File: config.mk
export PLATFORM = asap7
export DESIGN_NAME = lfsr_seq_ctrl_flat
export DESIGN_NICKNAME = d
export VERILOG_FILES = /design/src/rtl/lfsr_seq_ctrl_pkg.sv /design/src/rtl/lfsr_seq_ctrl_if.sv /design/src/rtl/lfsr_seq_ctrl_tick_prescaler.sv /design/src/rtl/lfsr_seq_ctrl.sv /design/src/flat_wrapper.sv
export SDC_FILE = /design/constraint.sdc
export NUM_CORES = 1
export LEC_CHECK = 0
export BUFFER_PORTS_ARGS = -buffer_cell BUFx2_ASAP7_75t_R
export CAP_MARGIN = 20
export CORE_ASPECT_RATIO = 1.5
export CORE_UTILIZATION = 50
export CORNER = TC
export DETAILED_ROUTE_END_ITERATION = 7
export GPL_ROUTABILITY_DRIVEN = 0
export MAX_ROUTING_LAYER = M5
export PLACE_DENSITY = 0.71
export RECOVER_POWER = 100
export SLEW_MARGIN = 40
export SYNTH_ARGS = -nofsm -noshare
export SYNTH_HDL_FRONTEND = slang
export SYNTH_SLANG_ARGS = --single-unit
File: constraint.sdc
# times in ps, capacitances in fF
create_clock -name clk -period 505 [get_ports clk]
set_input_delay 0 -clock clk [delete_from_list [all_inputs] [get_ports clk]]
set_output_delay 0 -clock clk [all_outputs]
set_load 1 [all_outputs]
File: src/rtl/lfsr_seq_ctrl_pkg.sv
`default_nettype none
// ============================================================================
// Module      : lfsr_ctrl_pkg
// Description : Shared definitions for the LFSR sequencing controller.
//               Contents:
//               - state encoding
//               - default seed
//               - state_o width
//               - seed-sanitising helper
// Revision    : 1.0 - initial release
// ============================================================================
package lfsr_ctrl_pkg;

    // Width of the externally visible state code.
    localparam int STATE_W = 2;

    // Seed loaded out of reset, and used in place of any all-zero seed.
    localparam logic [7:0] DEFAULT_SEED = 8'h01;

    // Controller states. The numeric codes are visible on state_o.
    typedef enum logic [STATE_W-1:0] {
        ST_IDLE  = 2'd0,
        ST_RUN   = 2'd1,
        ST_PAUSE = 2'd2,
        ST_LOAD  = 2'd3
    } state_e;

    // An all-zero seed would lock an XOR LFSR at zero forever, so it is
    // swapped for the supplied default.
    function automatic logic [7:0] sanitize_seed(input logic [7:0] seed,
                                                 input logic [7:0] dflt);
        return (seed == 8'h00) ? dflt : seed;
    endfunction

endpackage : lfsr_ctrl_pkg
`default_nettype wire

File: src/rtl/lfsr_seq_ctrl_if.sv
`default_nettype none
// ============================================================================
// Module      : lfsr_seq_ctrl_if
// Description : Command, seed-load and LFSR-control bundle of the LFSR
//               sequencing controller.
//   cmd_run    : run (1) / pause (0) level
//   cmd_step   : single-step request, edge detected by the controller
//   rate_sel   : prescaler rate select
//   seed_valid : seed offer
//   seed_data  : seed offer data
//   seed_ready : controller can accept a seed
//   lfsr_q     : current LFSR state fed back from the datapath
//   lfsr_en    : one-cycle advance strobe
//   lfsr_load  : one-cycle parallel-load strobe
//   lfsr_seed  : value to load while lfsr_load is high
//   state_o    : controller state code
//   tick_o     : prescaler terminal-count pulse
// Modports    : slave  - the controller
//               master - the surrounding system / datapath
// Revision    : 1.0 - initial release
// ============================================================================
interface lfsr_seq_ctrl_if;
    import lfsr_ctrl_pkg::*;

    logic               cmd_run;
    logic               cmd_step;
    logic [2:0]         rate_sel;
    logic               seed_valid;
    logic [7:0]         seed_data;
    logic               seed_ready;
    logic [7:0]         lfsr_q;
    logic               lfsr_en;
    logic               lfsr_load;
    logic [7:0]         lfsr_seed;
    logic [STATE_W-1:0] state_o;
    logic               tick_o;

    modport slave (
        input  cmd_run, cmd_step, rate_sel, seed_valid, seed_data, lfsr_q,
        output seed_ready, lfsr_en, lfsr_load, lfsr_seed, state_o, tick_o
    );

    modport master (
        output cmd_run, cmd_step, rate_sel, seed_valid, seed_data, lfsr_q,
        input  seed_ready, lfsr_en, lfsr_load, lfsr_seed, state_o, tick_o
    );

endinterface : lfsr_seq_ctrl_if
`default_nettype wire

File: src/rtl/lfsr_seq_ctrl_tick_prescaler.sv
`default_nettype none
// ============================================================================
// Module      : tick_prescaler
// Description : Free-running divider that produces the LFSR advance tick.
//               Period = max(1, BASE_DIV >> rate_sel_i) clk cycles.
//   clk        : system clock
//   reset      : asynchronous active-high reset, clears the counter
//   clear_i    : synchronous counter clear (priority over counting)
//   en_i       : count enable; the counter holds its value when low
//   rate_sel_i : rate select
//   tick_o     : terminal count reached this cycle (combinational)
// Revision    : 1.0 - initial release
// ============================================================================
module tick_prescaler #(
    parameter int DIV_W    = 27,
    parameter int BASE_DIV = 100000000
) (
    input  logic       clk,
    input  logic       reset,
    input  logic       clear_i,
    input  logic       en_i,
    input  logic [2:0] rate_sel_i,
    output logic       tick_o
);

    localparam logic [DIV_W-1:0] BASE_C = DIV_W'(BASE_DIV);
    localparam logic [DIV_W-1:0] ONE_C  = DIV_W'(1);

    logic [DIV_W-1:0] count_q;
    logic [DIV_W-1:0] count_d;
    logic [DIV_W-1:0] shifted;
    logic [DIV_W-1:0] term;

    always_comb begin
        shifted = BASE_C >> rate_sel_i;
        // A shift result of 0 or 1 both mean a period of one cycle.
        term    = (shifted > ONE_C) ? (shifted - ONE_C) : '0;

        // >= rather than == : if the period shrinks while the count is
        // already past the new terminal value, fire on the next enabled
        // cycle instead of wrapping around the whole counter range.
        tick_o  = en_i && (count_q >= term);

        count_d = count_q;
        if (clear_i || tick_o) begin
            count_d = '0;
        end else if (en_i) begin
            count_d = count_q + ONE_C;
        end
    end

    always_ff @(posedge clk or posedge reset) begin
        if (reset) begin
            count_q <= '0;
        end else begin
            count_q <= count_d;
        end
    end

endmodule : tick_prescaler
`default_nettype wire

File: src/rtl/lfsr_seq_ctrl.sv
`default_nettype none
// ============================================================================
// Module      : lfsr_seq_ctrl
// Description : Decides when the downstream 8-bit LFSR advances or loads.
//               Provides a prescaled advance strobe, run/pause, single-step
//               and a valid/ready seed-load port. All strobes are registered.
//   clk        : system clock
//   reset      : asynchronous active-high reset
//   bus        : lfsr_seq_ctrl_if.slave (commands, seed port, LFSR control)
// Parameters  : DIV_W        - prescaler counter width
//               BASE_DIV     - clk cycles per advance at rate_sel = 0
//               DEFAULT_SEED - seed after reset and substitute for zero seed
// Build macro : LFSR_LOCKUP_RECOVERY_EN - when defined, an all-zero lfsr_q
//               in RUN/PAUSE forces a reload of DEFAULT_SEED.
// Revision    : 1.0 - initial release
// ============================================================================
module lfsr_seq_ctrl #(
    parameter int         DIV_W        = 27,
    parameter int         BASE_DIV     = 100000000,
    parameter logic [7:0] DEFAULT_SEED = lfsr_ctrl_pkg::DEFAULT_SEED
) (
    input  logic           clk,
    input  logic           reset,
    lfsr_seq_ctrl_if.slave bus
);
    import lfsr_ctrl_pkg::*;

    // ------------------------------------------------------------------
    // State and registered outputs
    // ------------------------------------------------------------------
    state_e     state_q;
    state_e     state_d;
    logic       step_prev_q;
    logic       lfsr_en_q;
    logic       lfsr_en_d;
    logic       lfsr_load_q;
    logic       lfsr_load_d;
    logic [7:0] lfsr_seed_q;
    logic [7:0] lfsr_seed_d;
    logic       tick_q;
    logic       tick_d;

    // ------------------------------------------------------------------
    // Decoded conditions
    // ------------------------------------------------------------------
    logic active;       // RUN or PAUSE
    logic step_edge;    // rising edge of cmd_step
    logic seed_ready;
    logic xfer;         // seed handshake completes this cycle
    logic lockup;       // LFSR stuck at zero, forced reload
    logic presc_en;
    logic presc_clear;
    logic presc_tick;

    assign active    = (state_q == ST_RUN) || (state_q == ST_PAUSE);
    assign step_edge = bus.cmd_step && !step_prev_q;

`ifdef LFSR_LOCKUP_RECOVERY_EN
    // The cycle straight after a load still shows the pre-load LFSR value,
    // so it must not be judged for lockup.
    logic first_q;

    always_ff @(posedge clk or posedge reset) begin
        if (reset) begin
            first_q <= 1'b1;
        end else begin
            first_q <= (state_q == ST_IDLE) || (state_q == ST_LOAD);
        end
    end

    assign lockup = active && !first_q && (bus.lfsr_q == 8'h00);
`else
    // Feedback is not used in this build; keep the port but sink it.
    logic unused_lfsr_q;
    assign unused_lfsr_q = ^bus.lfsr_q;
    assign lockup        = 1'b0;
`endif

    assign seed_ready = active && !lockup;
    assign xfer       = bus.seed_valid && seed_ready;

    // Count only while running and still asked to run: the cycle that sees
    // cmd_run fall holds the count so that a resume continues from it.
    assign presc_en    = (state_q == ST_RUN) && bus.cmd_run;
    // Any load (reset exit, handshake, lockup) restarts the advance period.
    assign presc_clear = xfer || lockup || !active;

    tick_prescaler #(
        .DIV_W    (DIV_W),
        .BASE_DIV (BASE_DIV)
    ) u_prescaler (
        .clk        (clk),
        .reset      (reset),
        .clear_i    (presc_clear),
        .en_i       (presc_en),
        .rate_sel_i (bus.rate_sel),
        .tick_o     (presc_tick)
    );

    // ------------------------------------------------------------------
    // Next-state and next-output logic
    // ------------------------------------------------------------------
    always_comb begin
        state_d     = state_q;
        lfsr_en_d   = 1'b0;
        lfsr_load_d = 1'b0;
        tick_d      = 1'b0;
        lfsr_seed_d = lfsr_seed_q;

        case (state_q)
            ST_IDLE: begin
                // Leaving reset always loads the default seed.
                lfsr_load_d = 1'b1;
                lfsr_seed_d = DEFAULT_SEED;
                state_d     = bus.cmd_run ? ST_RUN : ST_PAUSE;
            end

            ST_LOAD: begin
                state_d = bus.cmd_run ? ST_RUN : ST_PAUSE;
            end

            ST_RUN, ST_PAUSE: begin
                // Loads take precedence over advancing, which keeps
                // lfsr_en and lfsr_load mutually exclusive.
                if (lockup) begin
                    lfsr_load_d = 1'b1;
                    lfsr_seed_d = DEFAULT_SEED;
                    state_d     = ST_LOAD;
                end else if (xfer) begin
                    lfsr_load_d = 1'b1;
                    lfsr_seed_d = sanitize_seed(bus.seed_data, DEFAULT_SEED);
                    state_d     = ST_LOAD;
                end else if (state_q == ST_RUN) begin
                    if (presc_tick) begin
                        lfsr_en_d = 1'b1;
                        tick_d    = 1'b1;
                    end
                    if (!bus.cmd_run) begin
                        state_d = ST_PAUSE;
                    end
                end else begin
                    // A step edge coinciding with the resume is still taken.
                    if (step_edge) begin
                        lfsr_en_d = 1'b1;
                    end
                    if (bus.cmd_run) begin
                        state_d = ST_RUN;
                    end
                end
            end

            default: begin
                state_d = ST_IDLE;
            end
        endcase
    end

    // ------------------------------------------------------------------
    // Registers
    // ------------------------------------------------------------------
    always_ff @(posedge clk or posedge reset) begin
        if (reset) begin
            state_q     <= ST_IDLE;
            step_prev_q <= 1'b0;
            lfsr_en_q   <= 1'b0;
            lfsr_load_q <= 1'b0;
            lfsr_seed_q <= DEFAULT_SEED;
            tick_q      <= 1'b0;
        end else begin
            state_q     <= state_d;
            step_prev_q <= bus.cmd_step;
            lfsr_en_q   <= lfsr_en_d;
            lfsr_load_q <= lfsr_load_d;
            lfsr_seed_q <= lfsr_seed_d;
            tick_q      <= tick_d;
        end
    end

    // ------------------------------------------------------------------
    // Outputs
    // ------------------------------------------------------------------
    assign bus.seed_ready = seed_ready;
    assign bus.lfsr_en    = lfsr_en_q;
    assign bus.lfsr_load  = lfsr_load_q;
    assign bus.lfsr_seed  = lfsr_seed_q;
    assign bus.state_o    = state_q;
    assign bus.tick_o     = tick_q;

endmodule : lfsr_seq_ctrl
`default_nettype wire

File: src/flat_wrapper.sv
// flat-port wrapper written by rule: the top's interface ports become plain ports
module lfsr_seq_ctrl_flat import lfsr_ctrl_pkg::*;
#(
    parameter int         DIV_W        = 27,
    parameter int         BASE_DIV     = 100000000,
    parameter logic [7:0] DEFAULT_SEED = lfsr_ctrl_pkg::DEFAULT_SEED
)
  (clk, reset, bus_cmd_run, bus_cmd_step, bus_rate_sel, bus_seed_valid, bus_seed_data, bus_lfsr_q, bus_seed_ready, bus_lfsr_en, bus_lfsr_load, bus_lfsr_seed, bus_state_o, bus_tick_o);
  lfsr_seq_ctrl_if bus_i ();
  input  logic clk;
  input  logic reset;
  input wire logic [$bits(bus_i.cmd_run)-1:0] bus_cmd_run;
  input wire logic [$bits(bus_i.cmd_step)-1:0] bus_cmd_step;
  input wire logic [$bits(bus_i.rate_sel)-1:0] bus_rate_sel;
  input wire logic [$bits(bus_i.seed_valid)-1:0] bus_seed_valid;
  input wire logic [$bits(bus_i.seed_data)-1:0] bus_seed_data;
  input wire logic [$bits(bus_i.lfsr_q)-1:0] bus_lfsr_q;
  output wire logic [$bits(bus_i.seed_ready)-1:0] bus_seed_ready;
  output wire logic [$bits(bus_i.lfsr_en)-1:0] bus_lfsr_en;
  output wire logic [$bits(bus_i.lfsr_load)-1:0] bus_lfsr_load;
  output wire logic [$bits(bus_i.lfsr_seed)-1:0] bus_lfsr_seed;
  output wire logic [$bits(bus_i.state_o)-1:0] bus_state_o;
  output wire logic [$bits(bus_i.tick_o)-1:0] bus_tick_o;
  assign bus_i.cmd_run = bus_cmd_run;
  assign bus_i.cmd_step = bus_cmd_step;
  assign bus_i.rate_sel = bus_rate_sel;
  assign bus_i.seed_valid = bus_seed_valid;
  assign bus_i.seed_data = bus_seed_data;
  assign bus_i.lfsr_q = bus_lfsr_q;
  assign bus_seed_ready = bus_i.seed_ready;
  assign bus_lfsr_en = bus_i.lfsr_en;
  assign bus_lfsr_load = bus_i.lfsr_load;
  assign bus_lfsr_seed = bus_i.lfsr_seed;
  assign bus_state_o = bus_i.state_o;
  assign bus_tick_o = bus_i.tick_o;
  lfsr_seq_ctrl #(.DIV_W(DIV_W), .BASE_DIV(BASE_DIV), .DEFAULT_SEED(DEFAULT_SEED)) u_core (.clk(clk), .reset(reset), .bus(bus_i));
endmodule
==> flow_summary.toml, run 1 <==
[yosys]
synth_top_area_share_pct = 35.0
yosys-top-cells-area = "DFFASRHQNx1 (35%), NAND2x1 (4.9%), AO21x1 (4.7%)"
synth-seq-cells = 41
synthCells = 337
synth.distinct_cells = 38
synth.yosys.seq_area_share_pct = 35.0
synth_warnings = 1
syn_area_um2 = 44.4
synthFlopType = "DFFASRHQNx1"
synth.avg_cell_area_um2 = 0.132
synth_area_leader_cell = "DFFASRHQNx1"
async_reset_ff_share_pct = 100

[critical_path]
critical_path_class = "flip-flop to flip-flop"
critical-path-top-delay-family = "simple AND/OR/NAND/NOR gates"
crit_slowest_cell = "DFFASRHQNx1"
end_kind = "flip-flop"
max_stage_delay_ps = 94
required_ps = 546
arrival_ps = 451
critPathLaunchType = "flip-flop"
path_buf_inv = 0
r2r_slack_ps = 95
path_max_fanout = 9
cp_common_cell = "OR4x1"
critical_path.cell_chain = "OR4x1 -> OR4x1 -> OR3x1 -> OR4x1 -> OR3x1 -> XNOR2x2 -> AND3x2"

[global_routing]
grt_start_max_net_pins = 29
m3_usage_pct = 20.4
grt_pass1_vias = 3332
grt_pass1_wl_um = 1520
grt_overflow_total = 0
globalRoutem2Util_pct = 17.4
busiest_layer = "M3"
use_m4_pct = 1.79
gr-usage-all-layers_pct = 11.5

[placed_design]
io_buffer_count = 29
dpl.hpwl_um = 657
postPlaceCellArea_um2 = 48.7

[route]
drt-vias-per-instance = 6.83
drt_iter0_markers = 94
route.antenna.remaining_nets = 0
drc = 0
vias = 3515
firstDrtPassIters = 4
wl_um = 923
wl_per_cell_um = 1.79

[clock_tree]
ctsHtreeMaxLevel = 2
cts_setup_buffers = 0
cts.path.max_buffers = 2
cts_buffers = 5
cts_tree = "done"
clock_latency_ps = 57
cts.sink_count = 41
root_buffer = "BUFx4"
clk_pin_slew_ps = 25

[sta]
rsz0062_at_grt = "no"
slew_violations = 0
setup_viol = 0
period_minus_slack_ps = 410
worst_pin_slew_ps = 163
tns_ps = 0
hold_viol = 0
worst_clock_skew_ps = 3.30
fmax_mhz = 2440
slew-limit-headroom_pct = 49.1
timing.final.crit_share_pct = 81.2
fin_hold_ws_ps = 7.29

[finish]
final_area_um2 = 52.5
finalCoreUtilization_pct = 60.4
final_cell_mix = "BUFx2 (66), DFFASRHQNx1 (41), TIEHIx1 (41)"
fillers = 494
diodes = 0
syn_to_final_growth_pct = 18.3
final_nets = 454
layout_commonest_cell = "BUFx2"
layout-drive-gt1-share_pct = 36.7

[min_path]
hold_path_class = "input port to flip-flop"

[pwr]
power_frac_comb_pct = 28.0
clkPwrFrac_pct = 36.1
leakage_nw = 38.6
power.density_mw_per_mm2 = 3610
p_int_mw = 0.125
switchingPower_mw = 0.0648
peakVddDrop_uv = 1340
p_sw_share_pct = 34.1
seq_power_share_pct = 35.9

[outcome]
status = "finished, final reports clean"

[floorplanning]
dieArea_um2 = 131
ios = 38
initial_utilization_pct = 51.1
die_y_um = 13.5
core_um2 = 87.0
fp-row-count = 42
die_w_um = 9.70

[flow_run]
cap_viol_max_count = 0
## per-stage QoR
step | power (mW) | std cells | setup slack [ps]
2_1_floorplan | 0.105 | 377 | 131
3_3_place_gp | 0.114 | 470 | 98.0
3_5_place_dp | 0.114 | 470 | 93.7
4_1_cts | 0.189 | 513 | 96.1
5_1_grt | 0.196 | 515 | 88.6
6_report | 0.190 | 515 | 94.7
## power groups by stage
stage | registers, mW | logic [mW] | clock network [mW]
floorplan | 0.0697 | 0.0352 | 0
global placement | 0.0699 | 0.0438 | 0
detailed placement | 0.0701 | 0.0441 | 0
CTS | 0.0681 | 0.0515 | 0.0693
global route | 0.0684 | 0.0560 | 0.0719
finish | 0.0681 | 0.0532 | 0.0685
## worst paths after layout
kind | cells after the start | startpoint | to
max | 7 | u_core.u_prescaler.count_q[9] | u_core.u_prescaler.count_q[26]
min | 4 | bus_seed_valid | u_core.bus.lfsr_en
max reg2reg | 7 | u_core.u_prescaler.count_q[9] | u_core.u_prescaler.count_q[26]
min reg2reg | 1 | u_core.bus.lfsr_seed[0] | u_core.bus.lfsr_seed[0]
max in group asynchronous | 5 | reset | u_core.bus.lfsr_seed[0]
min in group asynchronous | 4 | reset | u_core.bus.lfsr_seed[1]
## tightest hold or removal path, stage by stage
cell	delay [ps]
BUFx2	13
BUFx2	32
OR2x2	29
AOI21x1	7
## registers in the layout, summed over array words and instances, names as in the netlist
name and flops:
u_core.u_prescaler.count_q 27, u_core.bus.lfsr_en 1, u_core.bus.tick_o 1, u_core.step_prev_q 1, u_core.bus.state_o 2, u_core.bus.lfsr_load 1
u_core.bus.lfsr_seed 8
## cells in the mapped netlist (8+ instances only)
cell type / instances
XNOR2x2: 12
OAI21x1: 11
AO21x1: 24
AOI21x1: 8
OA21x2: 13
INVx1: 36
NAND2x1: 25
NOR2x1: 10
BUFx2: 14
OR3x1: 23
OR2x2: 17
AO32x1: 15
OR4x1: 12
AND3x2: 12
AND4x1: 11
DFFASRHQNx1: 41
## layer usage
layer | wire (um) | vias up
M6 | 0 | 0
M7 | 0 | -
M3 | 508 | 181
M5 | 30 | 0
M4 | 61 | 24
M1 | - | 1349
M2 | 322 | 1961
## cells by family (layout without fill, tap and decap cells)
logic type               count (synthesis)  after routing  share of synthesized area (%)
XOR/XNOR                                14             14                           5.06
AO/OA/AOI/OAI                           88             88                           22.6
other                                    1             41                         0.0985
adder cells (fa/ha/maj)                  2              2                          0.591
AND/OR/NAND/NOR                        130            130                           27.8
flip-flops                              41             41                           35.0
buffers and inverters                   61            115                           8.86
## timing repair
action                    4_1_cts  5_1_grt
hold endpoints to repair       33        0
hold buffers                   35        0
resized for setup               0        0
## cell type report
class | count | area [um2] | area share [%]
repair buffers | 69 | 5.16 | 9.83
flip-flops and latches | 41 | 15.5 | 29.6
multi-input cells | 234 | 24.9 | 47.4
clock buffers | 7 | 0.919 | 1.75
well taps | 84 | 2.45 | 4.66
inverters | 38 | 1.69 | 3.22
tie cells | 41 | 1.79 | 3.41
clock inverters | 1 | 0.0875 | 0.167
Power figures use the tool's default switching activity.
==> run 2: changes to the inputs <==
clock period = 410 ps   (was 505 ps; I/O delays follow)
==> run 2 against run 1 <==
Die area unchanged. Sequential power grew 23%. Global-route usage down 0.10 points. Clock skew rose by 0.24 ps. Combinational power increased by 24%. Sequential share of layout area is 0.39 points lower. Hold slack worse by 4.8 ps. Sequential cell count unchanged. Clock power rose by 5.3%. Count of clock-buffer cells in the layout did not move. Final area rose by 1.3%. Critical path type unchanged. Highest routed layer unchanged.
==> flow_summary.toml, run 2 (same netlist as run 1, synthesis figures left out) <==
[clock_tree]
clk_pin_slew_ps = 24
cts_resized = 0
cts.sink_count = 41
root_buffer = "BUFx4"
cts_tree = "done"
holdBufCountCts = 36
cts_buffers = 5
clock_latency_ps = 57
cts_setup_buffers = 0
cts.path.max_buffers = 2
ctsHtreeMaxLevel = 2

[critical_path]
end_kind = "flip-flop"
critPathLaunchType = "flip-flop"
required_ps = 448
worstRegToRegCells = 8
critical_path_class = "flip-flop to flip-flop"
r2r_slack_ps = 20
r2r_end = "u_core.bus.tick_o"
timing.rr.start = "u_core.u_prescaler.count_q[3]"
path_max_fanout = 28
arrival_ps = 428

[route]
route.antenna.remaining_nets = 0
drc = 0
vias = 3567
drt_iter0_markers = 89
wl_um = 925
firstDrtPassIters = 4
wl_per_cell_um = 1.76
drt-vias-per-instance = 6.78

[min_path]
hold-path-cell-count = 5
hold_path_class = "input port to flip-flop"
hold_path_end = "u_core.bus.lfsr_seed[0]"
worstHoldStart = "bus_seed_data[0]"

[global_routing]
globalRoutem2Util_pct = 17.4
m3_usage_pct = 20.1
gr-usage-all-layers_pct = 11.4
use_m4_pct = 2.16
busiest_layer = "M3"
grt_start_max_net_pins = 29
grt_pass1_wl_um = 1510
grt_overflow_total = 0
grt_pass1_vias = 3292

[finish]
finalCoreUtilization_pct = 61.2
final_cell_mix = "BUFx2 (67), DFFASRHQNx1 (41), TIEHIx1 (41)"
largest_reg_flops = 27
final_nets = 465
fillers = 480
layout-drive-gt1-share_pct = 38.2
seq_area_um2 = 15.5
syn_to_final_growth_pct = 19.9
multi_input_comb_area_um2 = 24.9
regMostFlops = "u_core.u_prescaler.count_q"
layout_commonest_cell = "BUFx2"
diodes = 0

[floorplanning]
die_y_um = 13.5
dieArea_um2 = 131
die_w_um = 9.70
initial_utilization_pct = 51.1
core_um2 = 87.0
ios = 38
fp-row-count = 42

[pwr]
leakage_nw = 39.8
power.density_mw_per_mm2 = 4170
peakVddDrop_uv = 1610

[sta]
worst_clock_skew_ps = 3.54
tns_ps = 0
fmax_mhz = 2560
setup_viol = 0
rsz0062_at_grt = "no"
worst_pin_slew_ps = 174
slew_violations = 0
slew-limit-headroom_pct = 45.5
hold_viol = 0
timing.final.crit_share_pct = 95.1
period_minus_slack_ps = 390
layout_setup_ws_ps = 20.0

[outcome]
status = "finished, final reports clean"

[placed_design]
dpl.hpwl_um = 669
dp_slack_ps = 26.2
io_buffer_count = 29

[flow_run]
cap_viol_max_count = 0
run 2: cell types whose count changed in the layout (fill, tap and decap cells not counted), sizes merged:
cell | previous run | this run
BUF | 76 | 87
run 2: power by group:
| part | internal [mW] | switching, mW | leakage, nW | total [mW] |
|---|---|---|---|---|
| registers | 0.0807 | 0.00304 | 6.13 | 0.0837 |
| logic | 0.0297 | 0.0365 | 32.7 | 0.0662 |
| clock network | 0.0336 | 0.0385 | 0.981 | 0.0721 |
| total | 0.144 | 0.0780 | 39.8 | 0.222 |
run 2: per-stage QoR:
step,hold slack [ps],power (mW),instances,instance area (um2)
after floorplan,-10.4,0.129,377,46.2
after detailed placement,6.55,0.142,482,49.8
final,2.52,0.222,526,53.2
after global routing,1.79,0.229,526,53.2
after global placement,6.66,0.142,482,49.8
after CTS,0.215,0.222,526,53.2
run 2: worst max path at each step:
stage / slack [ps] / from / to / cells past startpoint
floorplan: 36 / u_core.u_prescaler.count_q[9] / u_core.u_prescaler.count_q[26] / 8
global placement: 27 / bus_rate_sel[0] / u_core.bus.tick_o / 10
detailed placement: 26 / u_core.u_prescaler.count_q[3] / u_core.bus.tick_o / 8
CTS: 25 / u_core.u_prescaler.count_q[3] / u_core.bus.tick_o / 8
global route: 13 / u_core.u_prescaler.count_q[3] / u_core.bus.tick_o / 8
finish: 20 / u_core.u_prescaler.count_q[3] / u_core.bus.tick_o / 8
run 2: worst max-delay path: stages, from the launching register on:
cell and delay (ps):
DFFASRHQNx1 70, OR2x2 36, AO21x1 24, OA211x2 36, OA211x2 32, OA31x2 26, OR5x1 55, AO31x2 55
AOI21x1 26
run 2: cell type report:
type	instances	share of cell area [%]
Clock buffer	7	1.42
Sequential cell	41	29.2
Tap cell	84	4.60
Tie cell	41	3.37
Multi-Input combinational cell	234	46.8
Inverter	38	3.18
Timing Repair Buffer	80	11.3
Clock inverter	1	0.137
run 2: metal layers:
layer,vias up,routed length [um]
M7,-,0
M6,0,0
M5,0,21
M4,21,72
M3,197,497
M2,1978,334
M1,1371,-
